===== config.mk =====
export PLATFORM = ihp-sg13g2
export DESIGN_NAME = i2c_rx_deserializer
export DESIGN_NICKNAME = d
export VERILOG_FILES = /design/src/rtl/i2c_rx_deserializer.sv
export SDC_FILE = /design/constraint.sdc
export NUM_CORES = 1
export LEC_CHECK = 0
export ABC_AREA = 1
export BUFFER_PORTS_ARGS = -buffer_cell sg13g2_buf_2
export CAP_MARGIN = 25
export CELL_PAD_IN_SITES_DETAIL_PLACEMENT = 0
export CELL_PAD_IN_SITES_GLOBAL_PLACEMENT = 1
export CORE_MARGIN = 25
export CORE_UTILIZATION = 35
export CTS_BUF_LIST = sg13g2_buf_8
export CTS_CLUSTER_DIAMETER = 60
export DETAILED_ROUTE_END_ITERATION = 12
export GPL_ROUTABILITY_DRIVEN = 0
export PLACE_DENSITY = 0.68
export REMOVE_ABC_BUFFERS = 1
export SYNTH_ARGS = -nofsm -noshare
export SYNTH_HDL_FRONTEND = slang
export SYNTH_SLANG_ARGS = --single-unit

===== constraint.sdc =====
create_clock -name clk -period 1.9 [get_ports clk]
set_clock_uncertainty 0.05 [all_clocks]
set_input_delay 0.19 -clock clk [delete_from_list [all_inputs] [get_ports clk]]
set_output_delay 0.19 -clock clk [all_outputs]
set_load 0.01 [all_outputs]

===== src/rtl/i2c_rx_deserializer.sv =====
// rtl/i2c_rx_deserializer.sv - I2C receive deserializer: SDA sync, bit framing, word FIFO
// Optional 3-sample SDA majority filter enabled by RX_GLITCH_FILTER_EN.
module i2c_rx_deserializer #(
  parameter int DATA_W      = 8,
  parameter int SYNC_STAGES = 2,
  parameter int MSB_FIRST   = 1,
  parameter int FIFO_DEPTH  = 4
) (
  input  logic                          clk,
  input  logic                          n_rst,
  input  logic                          sda_in,
  input  logic                          scl_rise,
  input  logic                          rx_enable,
  input  logic                          frame_clear,
  input  logic                          ovr_clear,
  output logic [DATA_W-1:0]             rx_data,
  output logic [$clog2(DATA_W)-1:0]     bit_count,
  output logic                          byte_valid,
  output logic [DATA_W-1:0]             byte_data,
  input  logic                          byte_ready,
  output logic [$clog2(FIFO_DEPTH):0]   fifo_level,
  output logic                          overrun
);
  localparam int CW = $clog2(DATA_W);
  localparam int PW = $clog2(FIFO_DEPTH);
  localparam int LW = PW + 1;

  logic [SYNC_STAGES-1:0] sync_q, sync_d;
  logic                   sda_s, sda_bit;

  always_comb begin
    sync_d = {sync_q[SYNC_STAGES-2:0], sda_in};
  end

  always_ff @(posedge clk or negedge n_rst) begin
    if (!n_rst) sync_q <= '1;
    else        sync_q <= sync_d;
  end

  assign sda_s = sync_q[SYNC_STAGES-1];

`ifdef RX_GLITCH_FILTER_EN
  logic [1:0] hist_q, hist_d;
  logic       filt_q, filt_d;

  // Majority of current and two previous samples; a lone 1-clk pulse never wins.
  always_comb begin
    hist_d = {hist_q[0], sda_s};
    filt_d = (sda_s & hist_q[0]) | (sda_s & hist_q[1]) | (hist_q[0] & hist_q[1]);
  end

  always_ff @(posedge clk or negedge n_rst) begin
    if (!n_rst) begin
      hist_q <= '1;
      filt_q <= 1'b1;
    end else begin
      hist_q <= hist_d;
      filt_q <= filt_d;
    end
  end

  assign sda_bit = filt_q;
`else
  assign sda_bit = sda_s;
`endif

  logic [DATA_W-1:0] rx_data_q, rx_data_d;
  logic [CW-1:0]     bit_cnt_q, bit_cnt_d;
  logic              shift_en, word_done;

  assign shift_en  = scl_rise & rx_enable & ~frame_clear;
  assign word_done = shift_en & (bit_cnt_q == CW'(DATA_W - 1));

  always_comb begin
    rx_data_d = rx_data_q;
    bit_cnt_d = bit_cnt_q;
    if (frame_clear) begin
      bit_cnt_d = '0;
    end else if (shift_en) begin
      if (MSB_FIRST != 0) rx_data_d = {rx_data_q[DATA_W-2:0], sda_bit};
      else                rx_data_d = {sda_bit, rx_data_q[DATA_W-1:1]};
      bit_cnt_d = word_done ? '0 : bit_cnt_q + 1'b1;
    end
  end

  logic [DATA_W-1:0] mem_q [FIFO_DEPTH];
  logic [DATA_W-1:0] mem_d [FIFO_DEPTH];
  logic [PW-1:0]     wr_ptr_q, wr_ptr_d, rd_ptr_q, rd_ptr_d;
  logic [LW-1:0]     level_q, level_d;
  logic              ovr_q, ovr_d;
  logic              pop, full, drop, wr;

  assign pop  = byte_valid & byte_ready;
  assign full = (level_q == LW'(FIFO_DEPTH));
  // A pop in the same cycle frees the slot, so only an unpopped full FIFO drops.
  assign drop = word_done & full & ~pop;
  assign wr   = word_done & ~drop;

  always_comb begin
    mem_d    = mem_q;
    wr_ptr_d = wr_ptr_q;
    rd_ptr_d = rd_ptr_q;
    level_d  = level_q;
    if (wr) begin
      mem_d[wr_ptr_q] = rx_data_d;
      wr_ptr_d        = wr_ptr_q + 1'b1;
    end
    if (pop) rd_ptr_d = rd_ptr_q + 1'b1;
    case ({wr, pop})
      2'b10:   level_d = level_q + 1'b1;
      2'b01:   level_d = level_q - 1'b1;
      default: level_d = level_q;
    endcase
    ovr_d = drop ? 1'b1 : (ovr_clear ? 1'b0 : ovr_q);
  end

  always_ff @(posedge clk or negedge n_rst) begin
    if (!n_rst) begin
      rx_data_q <= '1;
      bit_cnt_q <= '0;
      wr_ptr_q  <= '0;
      rd_ptr_q  <= '0;
      level_q   <= '0;
      ovr_q     <= 1'b0;
      for (int i = 0; i < FIFO_DEPTH; i++) mem_q[i] <= '0;
    end else begin
      rx_data_q <= rx_data_d;
      bit_cnt_q <= bit_cnt_d;
      wr_ptr_q  <= wr_ptr_d;
      rd_ptr_q  <= rd_ptr_d;
      level_q   <= level_d;
      ovr_q     <= ovr_d;
      mem_q     <= mem_d;
    end
  end

  assign rx_data    = rx_data_q;
  assign bit_count  = bit_cnt_q;
  assign byte_valid = (level_q != '0);
  assign byte_data  = byte_valid ? mem_q[rd_ptr_q] : '0;
  assign fifo_level = level_q;
  assign overrun    = ovr_q;
endmodule


### Yosys cells after proc, flatten, opt, wreduce, memory -nomap -nowiden

Index checks and enable logic that the tools add are counted.

| operators by class | value |
|---|---|
| add/subtract/negate cells | 5 |
| magnitude comparators | 3 |
| eq/ne operators | 4 |
| muxes and demuxes | 15 |
| bitwise operators | 12 |
| reduce and logical (&&, ||, !) cells | 5 |

Operators by type and width:

| cell | count |
|---|---|
| 8-bit two-way mux | 6 |
| 32-bit bitwise mux | 1 |
| 8-bit binary-select mux with 2-bit select | 1 |
| 8-bit demux with 2-bit select | 1 |
| 3-bit two-way mux | 3 |
| 1-bit bitwise AND | 7 |
| 3-bit by 1-bit adder with 3-bit output, second input constant | 2 |
| 3-bit == test, second input constant | 2 |
| 3-bit >= comparator, second input constant | 2 |
| 2-bit inverter with 3-bit output | 2 |
| 3-bit case mux with 2 select lines | 1 |
| 2-bit nonzero test | 3 |
| 2-bit by 1-bit adder with 2-bit output, second input constant | 2 |
| 3-bit by 1-bit less-than comparator with 1-bit output, second input constant | 1 |
| 1-bit inverter | 3 |
| 3-bit nonzero test | 1 |
| 3-bit by 1-bit subtractor with 3-bit output, second input constant | 1 |
| 2-bit by 1-bit == test with 1-bit output, second input constant | 1 |
| 2-bit == test, second input constant | 1 |
| 1-bit two-way mux | 2 |
| 1-bit logical AND | 1 |

| word-level totals | value |
|---|---|
| flip-flop bits (word level) | 53 |
| bits of input ports | 8 |
| output and inout bits | 24 |
| word-level logic and storage cells | 55 |

### Longest topological paths before layout

Gate-level depths: netlist of the first run.

| depth | value |
|---|---|
| word-level depth | 9 |
| gate-level depth with buffers | 9 |
| depth with buffers taken out | 8 |

### Least setup slack after synthesis of the first run

Ideal clock, no wire load.

| path | value |
|---|---|
| path kind | reg-to-reg |
| from | register bit_cnt_q[1], in the netlist bit_count[1] |
| to | register mem_q[30] (netlist bit) |
| library setup time | 120 ps |
| data arrival time | 1,004 ps |
| data required time | 1,730 ps |
| setup slack | 726 ps |
| cell stages (with the launch flop) | 8 |
| path buffers | 1 |
| period minus slack after synthesis | 1,174 ps |
| cells stage by stage | dfrbpq_1 -> nand2_1 -> nor2b_1 -> nand3_1 -> nor3_2 -> buf_8 -> nor2_2 -> a21oi_2 |

| on the way | value |
|---|---|
| cells in the longest elaborated chain, start to end | 6 |

Ends and longest elaborated chain:

| element | line | RTL |
|---|---|---|
| start, declared | 68 | `logic [CW-1:0] bit_cnt_q, bit_cnt_d;` |
| start signal, assigned | 128 | `bit_cnt_q <= bit_cnt_d;` |
| 3-bit == test * | 72 | `assign word_done = shift_en & (bit_cnt_q == CW'(DATA_W - 1));` |
| 1-bit bitwise AND * | 72 |  |
| 1-bit bitwise AND (2 in a row) | 96 | `assign drop = word_done & full & ~pop;` |
| 1-bit inverter | 97 | `assign wr = word_done & ~drop;` |
| 1-bit bitwise AND * | 97 |  |
| end signal, assigned | 133 | `mem_q <= mem_d;` |
| end, declared | 86 | `logic [DATA_W-1:0] mem_q [FIFO_DEPTH];` |

Mark *: on every way between the ends. The rest lies on a longest branch, timed or not.
A chain may end at the register's enable or synchronous reset.

### Worst setup path after layout of the first run

| path | value |
|---|---|
| from | register bit_cnt_q[0], in the netlist bit_count[0] |
| to | register mem_q[18] (netlist bit) |

The elaborated chain is that of the path after synthesis.

==> results.json, run 1 <==
{
  "holdPathEnd": "sync_q[0]",
  "wl_per_cell_um": 25.25,
  "power_density_nw_per_um2": 590.2,
  "hpwl_um": 6675,
  "syn_inst": 276,
  "synth_seq_cells": 53,
  "synth_top_cell_area_share": 0.5777,
  "synth.area.top_cells": "dfrbpq_1 (58%), o21ai_1 (9.1%), a21oi_1 (8.1%), inv_1 (5.6%), nand2_1 (5.3%)",
  "fin_total_pwr_mw": 2.975,
  "start_util": 0.3635,
  "synth_cell_types": 20,
  "whs_ps": 68.04,
  "cts_sinks": 53,
  "hold_viol": 0,
  "ios": 32,
  "fin_tns_setup_ps": 0,
  "core-area_um2": 12370,
  "drv_fanout": 0,
  "clk_path_buf_depth": 2,
  "hold_class": "in2reg",
  "grt_max_degree": 9,
  "antenna_cells": 0,
  "path_class": "reg2reg",
  "startpoint_type": "flop",
  "syn_area_um2": 4494,
  "io_buffers": 31,
  "nWellTaps": 0,
  "drive_above_1_share": 0.1617,
  "rows": 29,
  "grt_pass1_wl_um": 13300,
  "rsz0062_at_grt": "false",
  "grtUsageTotal": 0.04617,
  "antenna_found_initial": 0,
  "r2r_end": "mem_q[18]",
  "area_delta_synth_final_pct": 12.15,
  "numCtsBuffers": 9,
  "post-route-util": 0.4076,
  "rr_worst_depth": 9,
  "grt_pass1_vias": 2055,
  "htreeDepth": 3,
  "post_cts_resized": 0,
  "yosysMostFrequentCell": "dfrbpq_1",
  "cts_setup_buffers": 0,
  "synth_top_flop_cell": "dfrbpq_1",
  "die_x_um": 163.3,
  "die_y_um": 163.3,
  "seq_area_frac_synth": 0.5777,
  "min_period_over_period": 0.7229,
  "worstReg2RegStart": "bit_count[0]",
  "drc_errors": 0,
  "syn_area_per_cell_um2": 16.28,
  "crit_required_ps": 1890,
  "worstPathMaxFanout": 8,
  "detail-route-antenna-nets": 0,
  "grt-ovfl-total": 0,
  "reg2reg_slack_ps": 530,
  "min_from": "sda_in",
  "arrival_ps": 1370,
  "fin_nets": 341,
  "max_freq_mhz": 728.0,
  "cts_root_buf": "buf_8",
  "first_pass_iters": 4,
  "worstMarginPinSlew_ps": 252.7,
  "num_vias": 1954,
  "layout_min_cycle_time_ps": 1374,
  "cts_hold_buf": 0,
  "path_clk_slew_ps": 30,
  "relSlewSlack": 0.8992,
  "synth_top_area_cell": "dfrbpq_1",
  "ys_warn_count": 1,
  "slew_violations": 0,
  "setup_viol": 0,
  "drt_iter0_drc": 106,
  "maxCapViolations": 0,
  "end_kind": "flop",
  "clock_latency_ps": 180,
  "dieArea_um2": 26670,
  "routed_wl_um": 8434,
  "placed_area_um2": 4812,
  "cts_tree": "built",
  "viasPerCell": 5.850,
  "outcome": "complete, no violations",
  "p_leak_nw": 472.8,
  "worstHoldPathCells": 2,
  "ys_top_cells_by_count": "dfrbpq_1 (53), inv_1 (46), o21ai_1 (45)",
  "ir_drop_uv": 4219,
  "design_area_um2": 5040
}
per-stage QoR:
stage	cells	worst slack, ps
after floorplan	267	629.3
after global placement	322	477.5
after detailed placement	322	467.3
after CTS	334	508.1
after global routing	334	290.3
final	334	526.4
state kept, by name, summed over array words and instances (netlist names):
name / count
overrun: 1
fifo_level: 3
rd_ptr_q: 2
bit_count: 3
wr_ptr_q: 2
mem_q: 32
rx_data: 8
sync_q: 2
power breakdown:
group	switching (mW)	total (mW)	internal, mW
clock network	0.271	0.624	0.353
registers	0.0421	1.63	1.59
logic	0.451	0.716	0.265
routing by layer:
metal | global-route usage | vias up | routed length [µm]
Metal5 | 0 | - | 0
Metal4 | 0 | 0 | 189
Metal3 | 0.07632 | 26 | 3871
Metal2 | 0.1122 | 884 | 4373
Metal1 | - | 1044 | -
critical path, stage by stage, from the launching register on:
cell      delay [ps]
dfrbpq_1         200
nand2_1          100
nor2b_1          130
nand2_1          140
nor2b_2          110
nand2_2          100
nor2_2           100
buf_1            190
nand2_1           80
o21ai_1           50
worst max-delay path by stage:
stage / endpoint / cells after the start / start
floorplan: mem_q[24] / 6 / bit_count[1]
global placement: mem_q[22] / 9 / rx_enable
detailed placement: mem_q[22] / 9 / rx_enable
CTS: mem_q[20] / 9 / bit_count[0]
global route: mem_q[21] / 9 / bit_count[0]
finish: mem_q[18] / 9 / bit_count[0]
kinds of logic after synthesis:
family | after synthesis | synth area share
AO/OA/AOI/OAI | 87 | 0.1780
XOR/XNOR | 6 | 0.01938
flip-flops | 53 | 0.5777
AND/OR/NAND/NOR | 75 | 0.1385
buffers and inverters | 55 | 0.08639
cells in the final DEF, fill, tap and decap left out, types with 2 or more instances in the layout:
master and n:
nor3_1 3, o21ai_1 45, nor2_1 20, inv_1 49
a21oi_2 2, buf_2 31, nand3_1 3, buf_8 9
buf_1 24, nand2_2 4, nor2_2 5, a21oi_1 40
dfrbpq_1 53, nand2b_1 2, nand2_1 33, nor3_2 2
xnor2_1 6
area by class of cell:
cell class                 instances  area [µm²]
inverter                          46       250.4
clock inverter                     3       16.33
clock buffer                       9       212.3
fill                             812        7325
sequential                        53        2596
timing repair buffer              55       455.4
multi-input combinational        168        1510
No activity file was read; power rests on OpenSTA's default activity.
==> run 2: changes to the inputs <==
- ABC_AREA: 1 -> 0
- PLACE_DENSITY: 0.68 -> 0.66
- clock period: 1.9 -> 1.3 ns (I/O delays scaled with it)
==> results.json, run 2 <==
{
  "nWellTaps": 0,
  "synth_top_cell_area_share": 0.5810,
  "worstPathMaxFanout": 8,
  "relSlewSlack": 0.8781,
  "whs_ps": 72.26,
  "detail-route-antenna-nets": 0,
  "synth_top_flop_cell": "dfrbpq_1",
  "start_util": 0.3630,
  "drc_errors": 0,
  "drive_above_1_share": 0.2261,
  "layout_commonest_cell": "dfrbpq_1",
  "worstHoldPathCells": 2,
  "max_freq_mhz": 828.4,
  "maxCapViolations": 0,
  "grt_use_metal3": 0.06606,
  "core-area_um2": 12310,
  "crit_required_ps": 1300,
  "p_leak_nw": 468.4,
  "path_buf_inv": 1,
  "cts_tree": "built",
  "first_pass_iters": 4,
  "grt-ovfl-total": 0,
  "die_x_um": 163.0,
  "cts_setup_buffers": 0,
  "rows": 29,
  "layout_min_cycle_time_ps": 1207,
  "hpwl_um": 5648,
  "path_delay_family": "simple AND/OR/NAND/NOR gates",
  "dieArea_um2": 26570,
  "num_vias": 1600,
  "worstReg2RegStart": "bit_count[1]",
  "startpoint_type": "flop",
  "synth_cell_types": 26,
  "wl_per_cell_um": 29.06,
  "syn_inst": 199,
  "rr_worst_depth": 5,
  "drt_iter0_drc": 87,
  "synth.area.top_cells": "dfrbpq_1 (58%), mux2_1 (13%), mux4_1 (6.8%), inv_1 (2.8%), nor4_2 (2.4%)",
  "syn_area_per_cell_um2": 22.46,
  "area_delta_synth_final_pct": 15.83,
  "clk_path_buf_depth": 2,
  "holdPathEnd": "bit_count[2]",
  "cts_sinks": 53,
  "antenna_cells": 0,
  "end_kind": "flop",
  "synth_top_area_cell": "dfrbpq_1",
  "hold_class": "in2reg",
  "ir_drop_uv": 4797,
  "nFillCells": 762,
  "crit_slowest_cell": "dfrbpq_1",
  "outcome": "complete, no violations",
  "clock_latency_ps": 170,
  "worstMarginPinSlew_ps": 305.7,
  "grt_busiest_layer": "Metal2",
  "die_y_um": 163.0,
  "numCtsBuffers": 9,
  "ys_top_cells_by_count": "dfrbpq_1 (53), mux2_1 (32), inv_1 (23)",
  "slowest_delay_ps": 210,
  "viasPerCell": 6.130,
  "seq_area_frac_synth": 0.5810,
  "min_from": "frame_clear",
  "antenna_found_initial": 0,
  "arrival_ps": 1210,
  "fin_nets": 268,
  "setup_viol": 0,
  "r2r_end": "mem_q[30]",
  "ios": 32,
  "min_period_over_period": 0.9286,
  "fin_tns_setup_ps": 0,
  "synth_seq_cells": 53,
  "path_clk_slew_ps": 30,
  "multi_input_area_um2": 1673,
  "slew_violations": 0,
  "grtUsagemetal2": 0.1038,
  "io_buffers": 31,
  "rsz0062_at_grt": "false",
  "path_class": "reg2reg",
  "drv_fanout": 0,
  "ys_warn_count": 1,
  "crit_chain": "and4_1 -> nand2_2 -> nor4_2 -> buf_8 -> mux2_1",
  "power_density_nw_per_um2": 657.3,
  "grt_pass1_vias": 1814,
  "grt_use_metal4": 0,
  "largest-register": "mem_q",
  "grt_pass1_wl_um": 12060,
  "syn_area_um2": 4469,
  "layout_common_cells": "dfrbpq_1 (53), buf_2 (38), mux2_1 (32)",
  "largest_reg_flops": 32,
  "cts_root_buf": "buf_8",
  "reg2reg_slack_ps": 90,
  "routed_wl_um": 7585,
  "seq_area_um2": 2596,
  "htreeDepth": 3,
  "yosysMostFrequentCell": "dfrbpq_1",
  "grt_max_degree": 9,
  "hold_viol": 0,
  "grtUsageTotal": 0.04143
}
==> run 2: cell families after synthesis <==
group                  synth area share
multiplexers                     0.1981
buffers and inverters           0.04466
flip-flops                       0.5810
AND/OR/NAND/NOR                  0.1157
AO/OA/AOI/OAI                   0.03775
XOR/XNOR                        0.02274
==> run 2: how the worst max path moves through the flow <==
| stage | from | cells past startpoint | end | slack, ps |
|---|---|---|---|---|
| 2_1_floorplan | bit_count[0] | 4 | mem_q[0] | -80 |
| 3_3_place_gp | bit_count[2] | 5 | mem_q[30] | 110 |
| 3_5_place_dp | bit_count[2] | 5 | mem_q[30] | 90 |
| 4_1_cts | bit_count[2] | 5 | mem_q[24] | 40 |
| 5_1_grt | fifo_level[0] | 4 | byte_data[5] | 6 |
| 6_report | bit_count[1] | 5 | mem_q[30] | 90 |
==> run 2: final cells by class <==
cell class              count  share of cell area
clock buffers               9             0.04101
repair buffers             58              0.1069
inverters                  23             0.02419
flip-flops and latches     53              0.5016
multi-input cells         115              0.3232
clock inverters             3            0.003155
==> run 2: metal layers <==
layer   wire [µm]  share of wire
Metal3       3331           0.44
Metal5          0              0
Metal2       4249           0.56
Metal4          4        0.00053
==> run 2: power by group <==
part	switching (mW)	internal (mW)
sequential	0.0178	2.28
combinational	0.130	0.0681
clock	0.394	0.517
total	0.542	2.86
==> run 2: what timing repair did <==
action                                  in CTS  in global routing
hold buffers                                 1                  0
endpoints found under the hold margin        1                  0
gates resized for setup                      0                  2
endpoints found under the setup margin       0                  9
==> run 2: stage by stage <==
step / power (mW) / area, µm² / util / std cells / setup WS, ps
2_1_floorplan: 2.399 / 4394 / - / 191 / -80.65
3_3_place_gp: 2.517 / 4913 / 0.3991 / 248 / 111.9
3_5_place_dp: 2.518 / 4913 / 0.3991 / 248 / 93.44
4_1_cts: 3.431 / 5158 / 0.4190 / 261 / 42.79
5_1_grt: 3.527 / 5176 / 0.4204 / 261 / 5.778
6_report: 3.402 / 5176 / 0.4204 / 261 / 92.86
==> run 3: changes to the inputs <==
- PLACE_DENSITY: 0.66 -> 0.73
==> results.json, run 3 (same netlist as run 2, synthesis figures left out) <==
{
  "p_comb_frac": 0.058,
  "area_delta_synth_final_pct": 17.78,
  "drc_errors": 0,
  "min_period_over_period": 0.9471,
  "dp_cells": 254,
  "layout_min_cycle_time_ps": 1231,
  "htreeDepth": 3,
  "path_delay_family": "simple AND/OR/NAND/NOR gates",
  "startpoint_type": "flop",
  "drive_above_1_share": 0.2243,
  "hpwl_um": 5655,
  "p_int_mw": 2.860,
  "path_class": "reg2reg",
  "cts_sinks": 53,
  "path_clk_slew_ps": 30,
  "grt_max_degree": 9,
  "slowest_delay_ps": 190,
  "setup_viol": 0,
  "die_y_um": 163.0,
  "rsz0062_at_grt": "false",
  "ios": 32,
  "end_kind": "flop",
  "grt_pass1_wl_um": 12120,
  "fin_nets": 279,
  "power.switching_mw": 0.5277,
  "cts_root_buf": "buf_8",
  "routed_wl_um": 7652,
  "hold_viol": 0,
  "layout_common_cells": "dfrbpq_1 (53), buf_2 (40), mux2_1 (32)",
  "final_cells": 272,
  "swShare": 0.1558,
  "die_x_um": 163.0,
  "preCtsSetupSlack_ps": -150.1,
  "crit_chain": "and4_1 -> nand2_2 -> buf_2 -> nor4_2 -> buf_8 -> mux2_1",
  "rows": 29,
  "viasPerCell": 5.930,
  "p_leak_nw": 467.3,
  "worstMarginPinSlew_ps": 336.4,
  "drv_fanout": 0,
  "grtUsageTotal": 0.04158,
  "first_pass_iters": 4,
  "drt_iter0_drc": 71,
  "crit_required_ps": 1300,
  "hold_class": "in2reg",
  "start_util": 0.3630,
  "setup_slack_ps": 68.77,
  "nWellTaps": 0,
  "ir_drop_uv": 3897,
  "cts_tree": "built",
  "detail-route-antenna-nets": 0,
  "grt-ovfl-total": 0,
  "io_buffers": 31,
  "layout_commonest_cell": "dfrbpq_1",
  "path_buf_inv": 2,
  "worstPathMaxFanout": 8,
  "num_vias": 1613,
  "seqPwrFrac": 0.677,
  "maxCapViolations": 0,
  "placed_area_um2": 4924,
  "largest_reg_flops": 32,
  "numCtsBuffers": 9,
  "design_area_um2": 5264,
  "outcome": "complete, no violations",
  "relSlewSlack": 0.8659,
  "slew_violations": 0,
  "wl_per_cell_um": 28.13,
  "clk_path_buf_depth": 2,
  "antenna_found_initial": 0,
  "power_density_nw_per_um2": 643.7,
  "antenna_cells": 0,
  "core-area_um2": 12310,
  "cts_hold_buf": 0,
  "arrival_ps": 1240,
  "clock_latency_ps": 170,
  "dieArea_um2": 26570,
  "whs_ps": 11.07,
  "crit_slowest_cell": "nor4_2",
  "grt_pass1_vias": 1825,
  "clkPwrFrac": 0.265,
  "max_freq_mhz": 812.2,
  "largest-register": "mem_q",
  "fin_tns_setup_ps": 0
}
[run 3: changes by cell type in the layout (fill, tap and decap cells not counted)]
| cell | previous run | this run |
|---|---|---|
| buf_1 | 14 | 25 |
| buf_2 | 38 | 40 |
| buf_8 | 11 | 13 |
| or3_2 | 0 | 1 |
| or3_1 | 1 | 0 |
| buf_4 | 3 | 0 |
| dlygate4sd3_1 | 1 | 0 |
[run 3: cell type report]
| class | count | area, µm² |
|---|---|---|
| Clock inverter | 3 | 16.33 |
| Inverter | 23 | 125.2 |
| Fill cell | 735 | 7049 |
| Multi-Input combinational cell | 115 | 1675 |
| Timing Repair Buffer | 69 | 638.7 |
| Clock buffer | 9 | 212.3 |
| Sequential cell | 53 | 2596 |
[run 3: final timing paths]
kind,startpoint,endpoint,slack [ps],cells past startpoint
max,bit_count[1],mem_q[29],70,6
min,sda_in,sync_q[0],10,2
max reg2reg,bit_count[1],mem_q[29],70,6
min reg2reg,sync_q[0],sync_q[1],150,0
max in group asynchronous,n_rst,rx_data[5],710,3
min in group asynchronous,n_rst,wr_ptr_q[1],140,1
[run 3: per-layer routing]
metal / part of all wire / track usage / wire (µm)
Metal2: 0.56 / 0.1025 / 4258
Metal3: 0.44 / 0.06765 / 3373
Metal4: 0.0027 / 0 / 21
Metal5: 0 / 0 / 0
[run 3: power by group through the flow]
stage	clock [mW]	combinational, mW	sequential (mW)
floorplan	0	0.0859	2.31
global placement	0	0.203	2.31
detailed placement	0	0.207	2.31
CTS	0.913	0.208	2.29
global route	0.972	0.229	2.30
finish	0.898	0.198	2.29
[run 3: through the flow]
stage / total power, mW / utilization
after floorplan: 2.399 / -
after global placement: 2.517 / 0.3999
after detailed placement: 2.521 / 0.3999
after CTS: 3.414 / 0.4251
after global routing: 3.496 / 0.4275
final: 3.388 / 0.4275
[run 3: repair_timing]
action | CTS | global route
hold endpoints to repair | 0 | 0
setup buffers | 3 | 3
gates resized for setup | 2 | 3
pin swaps | 3 | 2
setup endpoints to repair | 36 | 13
[run 3: worst register-to-register path, stage by stage, from the launching register on]
cell and delay (ps):
dfrbpq_1 180, and4_1 180, nand2_2 80, buf_2 120, nor4_2 200, buf_8 150, mux2_1 160
